### src/rtl/restoring_divider_16.sv
// Radix-2 restoring divider: one quotient bit per clock.
// Ports: clk, rst, start/busy/done, dividend, divisor,
// quotient, remainder, div_by_zero.
// Option: RESTORING_DIVIDER_SIGNED_EN selects two's complement operands.
module restoring_divider_16 #(
  parameter int WIDTH = 16
) (
  input  logic             clk,
  input  logic             rst,
  input  logic             start,
  input  logic [WIDTH-1:0] dividend,
  input  logic [WIDTH-1:0] divisor,
  output logic             busy,
  output logic             done,
  output logic [WIDTH-1:0] quotient,
  output logic [WIDTH-1:0] remainder,
  output logic             div_by_zero
);

  typedef enum logic [1:0] {
    S_IDLE,
    S_RUN,
    S_DONE
  } state_t;

  localparam int CW = $clog2(WIDTH + 1);
  localparam logic [CW-1:0] LAST = CW'(WIDTH - 1);

  state_t           state_q, state_d;
  logic             busy_q, busy_d;
  logic             done_q, done_d;
  logic [WIDTH-1:0] quot_q, quot_d;
  logic [WIDTH-1:0] rem_q, rem_d;
  logic             dbz_q, dbz_d;
  logic [CW-1:0]    cnt_q, cnt_d;
  logic [WIDTH:0]   p_q, p_d;
  logic [WIDTH-1:0] q_q, q_d;
  logic [WIDTH-1:0] dv_q, dv_d;

  logic [WIDTH:0]   p_sh;
  logic [WIDTH:0]   diff;
  logic [WIDTH:0]   p_nxt;
  logic [WIDTH-1:0] q_nxt;
  logic [WIDTH-1:0] mag_a;
  logic [WIDTH-1:0] mag_b;
  logic [WIDTH-1:0] fin_q;
  logic [WIDTH-1:0] fin_r;
  logic             accept;

`ifdef RESTORING_DIVIDER_SIGNED_EN
  logic qneg_q, qneg_d;
  logic rneg_q, rneg_d;
`endif

  // Trial subtract as an add of the inverted divisor with carry-in 1;
  // a set top bit means the subtraction borrowed.
  always_comb begin
    p_sh  = {p_q[WIDTH-1:0], q_q[WIDTH-1]};
    diff  = p_sh + {1'b1, ~dv_q} + (WIDTH+1)'(1);
    p_nxt = diff[WIDTH] ? p_sh : diff;
    q_nxt = {q_q[WIDTH-2:0], ~diff[WIDTH]};
  end

`ifdef RESTORING_DIVIDER_SIGNED_EN
  always_comb begin
    mag_a = dividend[WIDTH-1] ? -dividend : dividend;
    mag_b = divisor[WIDTH-1] ? -divisor : divisor;
    fin_q = qneg_q ? -q_nxt : q_nxt;
    fin_r = rneg_q ? -p_nxt[WIDTH-1:0] : p_nxt[WIDTH-1:0];
  end
`else
  always_comb begin
    mag_a = dividend;
    mag_b = divisor;
    fin_q = q_nxt;
    fin_r = p_nxt[WIDTH-1:0];
  end
`endif

  assign accept = start && !busy_q && (state_q != S_RUN);

  always_comb begin
    state_d = state_q;
    busy_d  = busy_q;
    done_d  = 1'b0;
    quot_d  = quot_q;
    rem_d   = rem_q;
    dbz_d   = dbz_q;
    cnt_d   = cnt_q;
    p_d     = p_q;
    q_d     = q_q;
    dv_d    = dv_q;
`ifdef RESTORING_DIVIDER_SIGNED_EN
    qneg_d  = qneg_q;
    rneg_d  = rneg_q;
`endif
    unique case (state_q)
      S_RUN: begin
        p_d   = p_nxt;
        q_d   = q_nxt;
        cnt_d = cnt_q + 1'b1;
        if (cnt_q == LAST) begin
          state_d = S_DONE;
          busy_d  = 1'b0;
          done_d  = 1'b1;
          quot_d  = fin_q;
          rem_d   = fin_r;
          dbz_d   = 1'b0;
        end
      end
      S_IDLE, S_DONE: begin
        if (accept) begin
          p_d   = '0;
          cnt_d = '0;
          q_d   = mag_a;
          dv_d  = mag_b;
`ifdef RESTORING_DIVIDER_SIGNED_EN
          qneg_d = dividend[WIDTH-1] ^ divisor[WIDTH-1];
          rneg_d = dividend[WIDTH-1];
`endif
          if (divisor == '0) begin
            // No iterations needed: finish on the accept edge.
            state_d = S_DONE;
            busy_d  = 1'b0;
            done_d  = 1'b1;
            quot_d  = '1;
            rem_d   = dividend;
            dbz_d   = 1'b1;
          end else begin
            state_d = S_RUN;
            busy_d  = 1'b1;
          end
        end else if (state_q == S_DONE) begin
          state_d = S_IDLE;
        end
      end
      default: state_d = S_IDLE;
    endcase
  end

  always_ff @(posedge clk) begin
    if (rst) begin
      state_q <= S_IDLE;
      busy_q  <= 1'b0;
      done_q  <= 1'b0;
      quot_q  <= '0;
      rem_q   <= '0;
      dbz_q   <= 1'b0;
      cnt_q   <= '0;
      p_q     <= '0;
      q_q     <= '0;
      dv_q    <= '0;
`ifdef RESTORING_DIVIDER_SIGNED_EN
      qneg_q  <= 1'b0;
      rneg_q  <= 1'b0;
`endif
    end else begin
      state_q <= state_d;
      busy_q  <= busy_d;
      done_q  <= done_d;
      quot_q  <= quot_d;
      rem_q   <= rem_d;
      dbz_q   <= dbz_d;
      cnt_q   <= cnt_d;
      p_q     <= p_d;
      q_q     <= q_d;
      dv_q    <= dv_d;
`ifdef RESTORING_DIVIDER_SIGNED_EN
      qneg_q  <= qneg_d;
      rneg_q  <= rneg_d;
`endif
    end
  end

  assign busy        = busy_q;
  assign done        = done_q;
  assign quotient    = quot_q;
  assign remainder   = rem_q;
  assign div_by_zero = dbz_q;

endmodule

### config.mk
export PLATFORM = asap7
export DESIGN_NAME = restoring_divider_16
export DESIGN_NICKNAME = d
export VERILOG_FILES = /design/src/rtl/restoring_divider_16.sv
export SDC_FILE = /design/constraint.sdc
export NUM_CORES = 1
export LEC_CHECK = 0
export ABC_CLOCK_PERIOD_IN_PS = 983
export BUFFER_PORTS_ARGS = -buffer_cell BUFx2_ASAP7_75t_R
export CAP_MARGIN = 20
export CORE_UTILIZATION = 45
export CORNER = TC
export CTS_BUF_LIST = BUFx16f_ASAP7_75t_R
export CTS_CLUSTER_SIZE = 12
export DETAILED_ROUTE_END_ITERATION = 8
export PLACE_DENSITY = 0.75
export SLEW_MARGIN = 20
export SYNTH_ARGS = -nofsm -noshare
export SYNTH_HDL_FRONTEND = slang
export SYNTH_SLANG_ARGS = --single-unit
### constraint.sdc
# times in ps, capacitances in fF
create_clock -name clk -period 983 [get_ports clk]
set_input_delay 147.45 -clock clk [delete_from_list [all_inputs] [get_ports clk]]
set_output_delay 147.45 -clock clk [all_outputs]
set_load 5 [all_outputs]
# Yosys cells after proc, flatten, opt, wreduce, memory -nomap -nowiden
# Cells that the tools add are included.
# totals
ff_bits,90
wordCells,66
inputBits,35
output_inout_bits,35
# op_classes
addsub,3
bitwise_logic,2
eq_ne,8
n_reduce_logical,12
mux,31
# ops
operator,count
two-way mux 16 bit,9
case mux 16 bit (2 select lines),4
"adder 17 x 1 -> 17 bit, second input constant",1
adder 17 bit,1
zero test 16 bit,1
NOT 16 bit,1
case mux 5 bit (2 select lines),1
two-way mux 1 bit,8
two-way mux 2 bit,4
"inequality test 2 bit, second input constant",3
case mux 1 bit (2 select lines),3
AND reduction 2 bit,3
"adder 5 x 1 -> 5 bit, second input constant",1
"equality test 5 x 4 -> 1 bit, second input constant",1
two-way mux 5 bit,1
case mux 2 bit (2 select lines),1
AND reduction 4 bit,1
"inequality test 3 bit, second input constant",1
AND reduction 3 bit,1
"equality test 2 x 1 -> 1 bit, second input constant",1
"equality test 2 bit, second input constant",1
logical AND 1 bit,2
zero test 2 bit,1
"inequality test 2 x 1 -> 1 bit, second input constant",1
4 further kinds,4

# Depth between registers and ports, before layout
# Gate-level depths: netlist of run 1.
# depth
ltp_word,6
mapped_depth,11
ltp_nobuf,10

# Least setup slack after synthesis of run 1
# No wires, ideal clock.
# synth_path
path_type,input port to flip-flop
startpoint,input divisor[6]
endpoint,register rem_q[14] (netlist: remainder[14])
n_path_buf,2
t_arrival_ps,393.0
cell_stages,8
setup_slack_ps,569.5
setup_time_ps,20.5
required_ps,962.5
cell_sequence,OR4x1 > OR5x1 > OR3x1 > OR2x2 > AND2x2 > BUFx3 > BUFx2 > AOI221x1
# synth_between
elab_chain_cells,3
# synth_lines
item,line_no,rtl
from (decl),12,"input logic [WIDTH-1:0] divisor,"
zero test 16 bit,121,if (divisor == '0) begin
inequality test 2 bit (no source line),--,
AND reduction 4 bit (no source line),--,
to (signal assigned),162,rem_q <= rem_d;
to (decl),33,"logic [WIDTH-1:0] rem_q, rem_d;"
# No other way between the ends.
# A chain may end at the register's enable or synchronous reset.

# Final worst setup path of run 1
# layout_path
startpoint,register q_q[15]
endpoint,register rem_q[7] (netlist: remainder[7])
# layout_between
elab_chain_cells,5
# layout_lines
item,line_no,rtl
from (decl),37,"logic [WIDTH-1:0] q_q, q_d;"
from (signal assigned),166,q_q <= q_d;
adder 17 bit,59,"diff = p_sh + {1'b1, ~dv_q} + (WIDTH+1)'(1);"
adder 17 x 1 -> 17 bit,59,
two-way mux 16 bit,60,p_nxt = diff[WIDTH] ? p_sh : diff;
two-way mux 16 bit,102,if (cnt_q == LAST) begin
case mux 16 bit (2 select lines),97,unique case (state_q)
# No other way between the ends. The select of a mux whose other input is x is not followed.

==> impl_metrics.tcl, run 1 <==
set metrics [dict create \
    globalplace.congestion 0.555 \
    ctsRootBufferMaster "BUFx16f" \
    fp.coreArea_sq_um 170 \
    synth_fp_nets 639 \
    dp_hpwl_mm 1.21 \
    p_sw_frac 0.336 \
    overflow 0 \
    dp_slack_ps 469 \
    path_class "reg2reg" \
    start_util 0.458 \
    worstPathMaxFanout 18 \
    m4WireLength_um 144 \
    cts_sinks 90 \
    start_kind "register" \
    postCtsSetupBuffers 0 \
    use_m4 0.0150 \
    die_y_um 15.2 \
    relSlewSlack 0.329 \
    endpoint_kind "register" \
    power_frac_seq 0.347 \
    grt_max_degree 59 \
    grt_usage 0.0877 \
    route.m3.wl_um 859 \
    grt_pass1_wl_mm 2.61 \
    ys_ff_latch 90 \
    powerDensity_mw_per_mm2 4320 \
    p_clk_frac 0.324 \
    synthCells 603 \
    fin_tns_setup_ps 0 \
    fp.dieArea_sq_um 230 \
    netlist_area_sq_um 78.0 \
    syn_area_per_cell_sq_um 0.129 \
    required_ps 1018 \
    slew_violations 0 \
    synth_area_leaders "DFFHQNx1 34%, OA211x2 7.6%, NAND2x1 5.3%" \
    globalRoutem3Util 0.183 \
    synth_top_area_cell "DFFHQNx1" \
    cp_slowest_cell "DFFHQNx1" \
    outcome "finished clean" \
    seq_area_frac_synth 0.337 \
    antenna_left 0 \
    period_share 0.472 \
    cts_resized 0 \
    htreeDepth 3 \
    ios 70 \
    synth.yosys.warnings 1 \
    hold_viol 0 \
    period_needed_ps 464 \
    drt_iter0_drc 147 \
    critical-path-max-stage-delay_ps 65 \
    area_growth_pct 12.3 \
    ir_worst_vdd_uv 1420 \
    vias_per_cell 7.69 \
    clockBufferDepth 2 \
    n_antenna_cell 0 \
    cp_cell_sequence "INVx1 > NOR2x1 > FAx1 > MAJx2 > OA211x2 > OA21x2 > NOR2x2 > OAI21x1 > AO221x1 > OA211x2" \
    first_global_vias 5318 \
    dr.pass1.iters 4 \
    hold_buffers 0 \
    row_count 48 \
    postSynth.asyncResetShare 0 \
    final_nets 686 \
    min_path_type "reg2reg" \
    setup-violations-final 0 \
    cts_tree "built" \
    p_int_mw 0.251 \
    drive_gt1_frac 0.379 \
    drc 0 \
    comb_power_share 0.329 \
    route.vias.total 5776 \
    top_usage_layer "M2" \
    use_m2 0.194 \
    ys.flop_type "DFFHQNx1" \
    worst_slack_ps 519 \
    grt_setup_unrepaired "false" \
    finalWirelength_mm 1.68 \
    maxCapViolations 0 \
    clkSlewWorstSetupHoldPaths_ps 14 \
    m2_length_um 604 \
    tightest_slew_ps 215 \
    wire_per_inst_um 2.23 \
    clkLatencyLatePin_ps 49 \
    max_freq_mhz 2160 \
    yosysTopAreaCellShare 0.337 \
    portBuffers 69 \
    cpMostUsedCell "OA211x2" \
    ys_types 39 \
    arrival_ps 499 \
    cts_inserted_buffers 9 \
    power_switching_mw 0.127 \
    p_leak_nw 74.9 \
    skew_ps 4.23 \
    die_x_um 15.2 \
]
placed cells by master (no fill, tap or decap), types with 2 or more instances in the layout:
master    instances
DFFHQNx1         89
INVx1            74
BUFx2            69
OA211x2          51
NAND2x1          47
OR3x1            34
OA21x2           30
AO21x1           25
AO221x1          25
NOR2x1           20
AND2x2           20
XNOR2x2          19
AOI211x1         19
AOI21x1          17
OR2x2            14
AND3x1           14
AND4x1           13
BUFx16f           9
AO22x1            7
XOR2x2            7
AOI221x1          6
OR4x1             5
MAJx2             4
INVx5             4
BUFx6f            4
AO32x1            3
OAI21x1           3
BUFx3             3
XNOR2x1           2
AO211x2           2
OA22x2            2
critical path: cells and delay by family (launching register included):
kind	cells	cell delay (ps)
buffers and inverters	1	36
and+or+nand+nor	2	62
AOI/OAI and AO/OA	5	209
DFF	1	65
adders and majority gates	2	74
cell type report:
class                      count  area, sq um
clock buffer                   9         2.89
clock inverter                 7         1.22
fill                         819         82.5
inverter                      74         3.24
multi-input combinational    399         45.3
sequential                    90         26.3
tap                           96         2.80
timing repair buffer          76         5.88
power by group through the flow:
stage | logic [mW] | clock network (mW) | registers [mW]
floorplan | 0.115 | 0 | 0.132
global placement | 0.121 | 0 | 0.134
detailed placement | 0.122 | 0 | 0.134
CTS | 0.123 | 0.122 | 0.131
global route | 0.129 | 0.126 | 0.132
finish | 0.124 | 0.122 | 0.131
registers in the layout, summed over array words and instances, names as in the netlist:
register     count
busy             1
cnt_q            5
div_by_zero      1
done             1
dv_q            16
p_q             16
q_q             16
quotient        16
remainder       16
state_q          2
routing by layer:
layer | vias to the layer above | share of wire
M3 | 326 | 0.51
M2 | 3146 | 0.36
M1 | 2233 | -
M7 | - | 0
M5 | 0 | 0.041
M6 | 0 | 0
M4 | 71 | 0.086
path summary, 6_finish.rpt:
check / from / to / slack [ps] / cells after the start
max: q_q[15]$_SDFFE_PP0P_ / remainder[7]$_SDFFE_PP0P_ / 519 / 10
min: quotient[0]$_SDFFE_PP0P_ / quotient[0]$_SDFFE_PP0P_ / 59 / 1
max reg2reg: q_q[15]$_SDFFE_PP0P_ / remainder[7]$_SDFFE_PP0P_ / 519 / 10
min reg2reg: quotient[0]$_SDFFE_PP0P_ / quotient[0]$_SDFFE_PP0P_ / 59 / 1
per-stage QoR:
stage | power, mW | utilization | hold WS, ps | instances | instance area, sq um
4_1_cts | 0.376 | 0.511 | 59.7 | 747 | 87.0
6_report | 0.378 | 0.515 | 58.8 | 751 | 87.5
3_3_place_gp | 0.255 | 0.487 | 59.0 | 731 | 82.8
3_5_place_dp | 0.256 | 0.487 | 59.3 | 731 | 82.8
5_1_grt | 0.387 | 0.515 | 61.9 | 751 | 87.5
2_1_floorplan | 0.247 | - | 56.4 | 603 | 78.0
synth_stat cells (2+ instances only):
| cell | n |
|---|---|
| OA211x2 | 51 |
| AO211x2 | 2 |
| BUFx2 | 35 |
| INVx1 | 74 |
| NAND2x1 | 47 |
| AND4x1 | 13 |
| AOI21x1 | 17 |
| BUFx6f | 4 |
| XNOR2x2 | 19 |
| OR3x1 | 34 |
| OR2x2 | 14 |
| AND3x1 | 14 |
| AO32x1 | 3 |
| OR4x1 | 5 |
| AND2x2 | 20 |
| AO22x1 | 7 |
| NOR2x1 | 20 |
| OAI21x1 | 3 |
| OA21x2 | 30 |
| AOI221x1 | 6 |
| MAJx2 | 4 |
| OA22x2 | 2 |
| XNOR2x1 | 2 |
| AO21x1 | 25 |
| AO221x1 | 25 |
| XOR2x2 | 7 |
| DFFHQNx1 | 90 |
| AOI211x1 | 19 |
cell families after synthesis:
group           share of synthesized area
buf+inv                            0.0829
flops                               0.337
simple gates                        0.197
xor+xnor                           0.0580
compound gates                      0.316
fa+ha+maj                         0.00935
Note: power is estimated with default switching activity, not from simulation.
==> inputs of run 2 (changes only) <==
ABC_CLOCK_PERIOD_IN_PS = 470   (was 983)
clock period = 470 ps   (was 983 ps; I/O delays follow)
==> run 2 against run 1 <==
Effect of this change: sequential cell count is the same; core utilization is 0.19 points higher; critical path type unchanged; design area up 0.37%; die area unchanged; sequential share of layout area fell by 0.11 points; sequential power increased by 110%; global-route usage increased by 0.21 points; clock skew grew 1.7 ps; largest power group unchanged; combinational power increased by 110%; total power rose by 110%; critical path depth is the same; worst hold slack got worse by 5.1 ps.
==> impl_metrics.tcl, run 2 (synthesized netlist as in run 1, its figures left out) <==
set metrics [dict create \
    outcome "finished clean" \
    drt_iter0_drc 206 \
    cts_sinks 90 \
    start_util 0.458 \
    critical-path-max-stage-delay_ps 63 \
    cts_tree "built" \
    holdWs_ps 53.7 \
    grt_usage 0.0898 \
    layout_commonest_cell "DFFHQNx1" \
    endpoint_kind "register" \
    arrival_ps 448 \
    dp_hpwl_mm 1.27 \
    placed_cells 737 \
    finalWirelength_mm 1.70 \
    overflow 0 \
    cp_cell_sequence "INVx1 > NOR2x1 > FAx1 > MAJx2 > OA211x2 > OA21x2 > NOR2x2 > OAI21x1 > AO221x1 > OA211x2" \
    most-common-layout-cells "89 x DFFHQNx1, 74 x INVx1, 69 x BUFx2" \
    rrSetupSlack_ps 57 \
    stdcell_count 753 \
    relSlewSlack 0.431 \
    reg2reg_depth 10 \
    vias_per_cell 7.81 \
    p_sw_frac 0.328 \
    wire_per_inst_um 2.26 \
    ir_worst_vdd_uv 2780 \
    globalplace.congestion 0.556 \
    p_leak_nw 75.3 \
    setup-violations-final 0 \
    powerDensity_mw_per_mm2 9070 \
    power_frac_seq 0.345 \
    drc 0 \
    htreeDepth 3 \
    min_path_type "in2reg" \
    drive_gt1_frac 0.381 \
    clkLatencyLatePin_ps 51 \
    tightest_slew_ps 182 \
    worstPathMaxFanout 11 \
    dr.pass1.iters 4 \
    fp.dieArea_sq_um 230 \
    hold_buffers 0 \
    period_needed_ps 413 \
    first_global_vias 5411 \
    worstReg2RegEnd "remainder[9]$_SDFFE_PP0P_" \
    power_switching_mw 0.261 \
    n_antenna_cell 0 \
    fp.coreArea_sq_um 170 \
    portBuffers 69 \
    p_clk_frac 0.328 \
    fin_tns_setup_ps 0 \
    die_x_um 15.2 \
    row_count 48 \
    start_kind "register" \
    grt_setup_unrepaired "false" \
    dp_slack_ps 61.2 \
    cts_inserted_buffers 9 \
    grt_pass1_wl_mm 2.65 \
    hold_start "divisor[2]" \
    clkSlewWorstSetupHoldPaths_ps 13 \
    postCtsSetupBuffers 0 \
    period_share 0.879 \
    clockBufferDepth 2 \
    cts_resized 0 \
    max_freq_mhz 2420 \
    final_nets 688 \
    worst_slack_ps 56.9 \
    die_y_um 15.2 \
    route.vias.total 5879 \
    area_growth_pct 12.7 \
    maxCapViolations 0 \
    p_int_mw 0.536 \
    fin_util 0.517 \
    ios 70 \
    cpMostUsedCell "OA211x2" \
    ctsRootBufferMaster "BUFx16f" \
    skew_ps 5.95 \
    endpoint "remainder[9]$_SDFFE_PP0P_" \
    worstReg2RegStart "q_q[15]$_SDFFE_PP0P_" \
    antenna_left 0 \
    slew_violations 0 \
    comb_power_share 0.327 \
    required_ps 505 \
    path_class "reg2reg" \
    crit_path_start "q_q[15]$_SDFFE_PP0P_" \
    hold_viol 0 \
    grt_max_degree 57 \
    cp_slowest_cell "DFFHQNx1" \
]
==> run 2: power groups by stage <==
stage          combinational, mW  sequential [mW]  clock (mW)
3_3_place_gp               0.255            0.281           0
2_1_floorplan              0.240            0.276           0
5_1_grt                    0.270            0.276       0.269
6_report                   0.260            0.275       0.262
3_5_place_dp               0.258            0.281           0
4_1_cts                    0.259            0.275       0.262
==> run 2: worst min path at each step <==
stage | to | slack, ps | cells past startpoint
6_report | dv_q[2]$_SDFFE_PP0P_ | 54 | 2
5_1_grt | dv_q[2]$_SDFFE_PP0P_ | 54 | 2
4_1_cts | dv_q[2]$_SDFFE_PP0P_ | 54 | 2
3_5_place_dp | q_q[1]$_SDFFE_PP0P_ | 61 | 1
3_3_place_gp | q_q[11]$_SDFFE_PP0P_ | 61 | 1
2_1_floorplan | remainder[1]$_SDFFE_PP0P_ | 56 | 1
==> run 2: worst max-delay path: cells and delay by family (launching register included) <==
kind / cells / cell delay (ps)
compound gates: 5 / 182
fa+ha+maj: 2 / 75
flops: 1 / 63
simple gates: 2 / 43
buf+inv: 1 / 33
==> run 2: stage by stage <==
step,cell area (sq um),power [mW]
floorplan,78.0,0.516
CTS,87.9,0.795
global placement,83.4,0.535
detailed placement,83.4,0.538
finish,87.9,0.797
global route,87.9,0.815
==> run 2: cell type report <==
type | instances | area (sq um)
multi-input cells | 399 | 45.3
well taps | 96 | 2.80
clock buffers | 10 | 3.21
clock inverters | 6 | 1.28
inverters | 74 | 3.24
flip-flops and latches | 90 | 26.3
repair buffers | 78 | 5.82
fillers | 831 | 82.2
==> run 2: per-layer routing <==
metal,part of all wire,wire [um],GRT usage
M2,0.37,623,0.198
M3,0.50,857,0.186
M4,0.081,137,0.0152
M5,0.048,82,0.0368
M6,0,0,0
M7,0,0,0
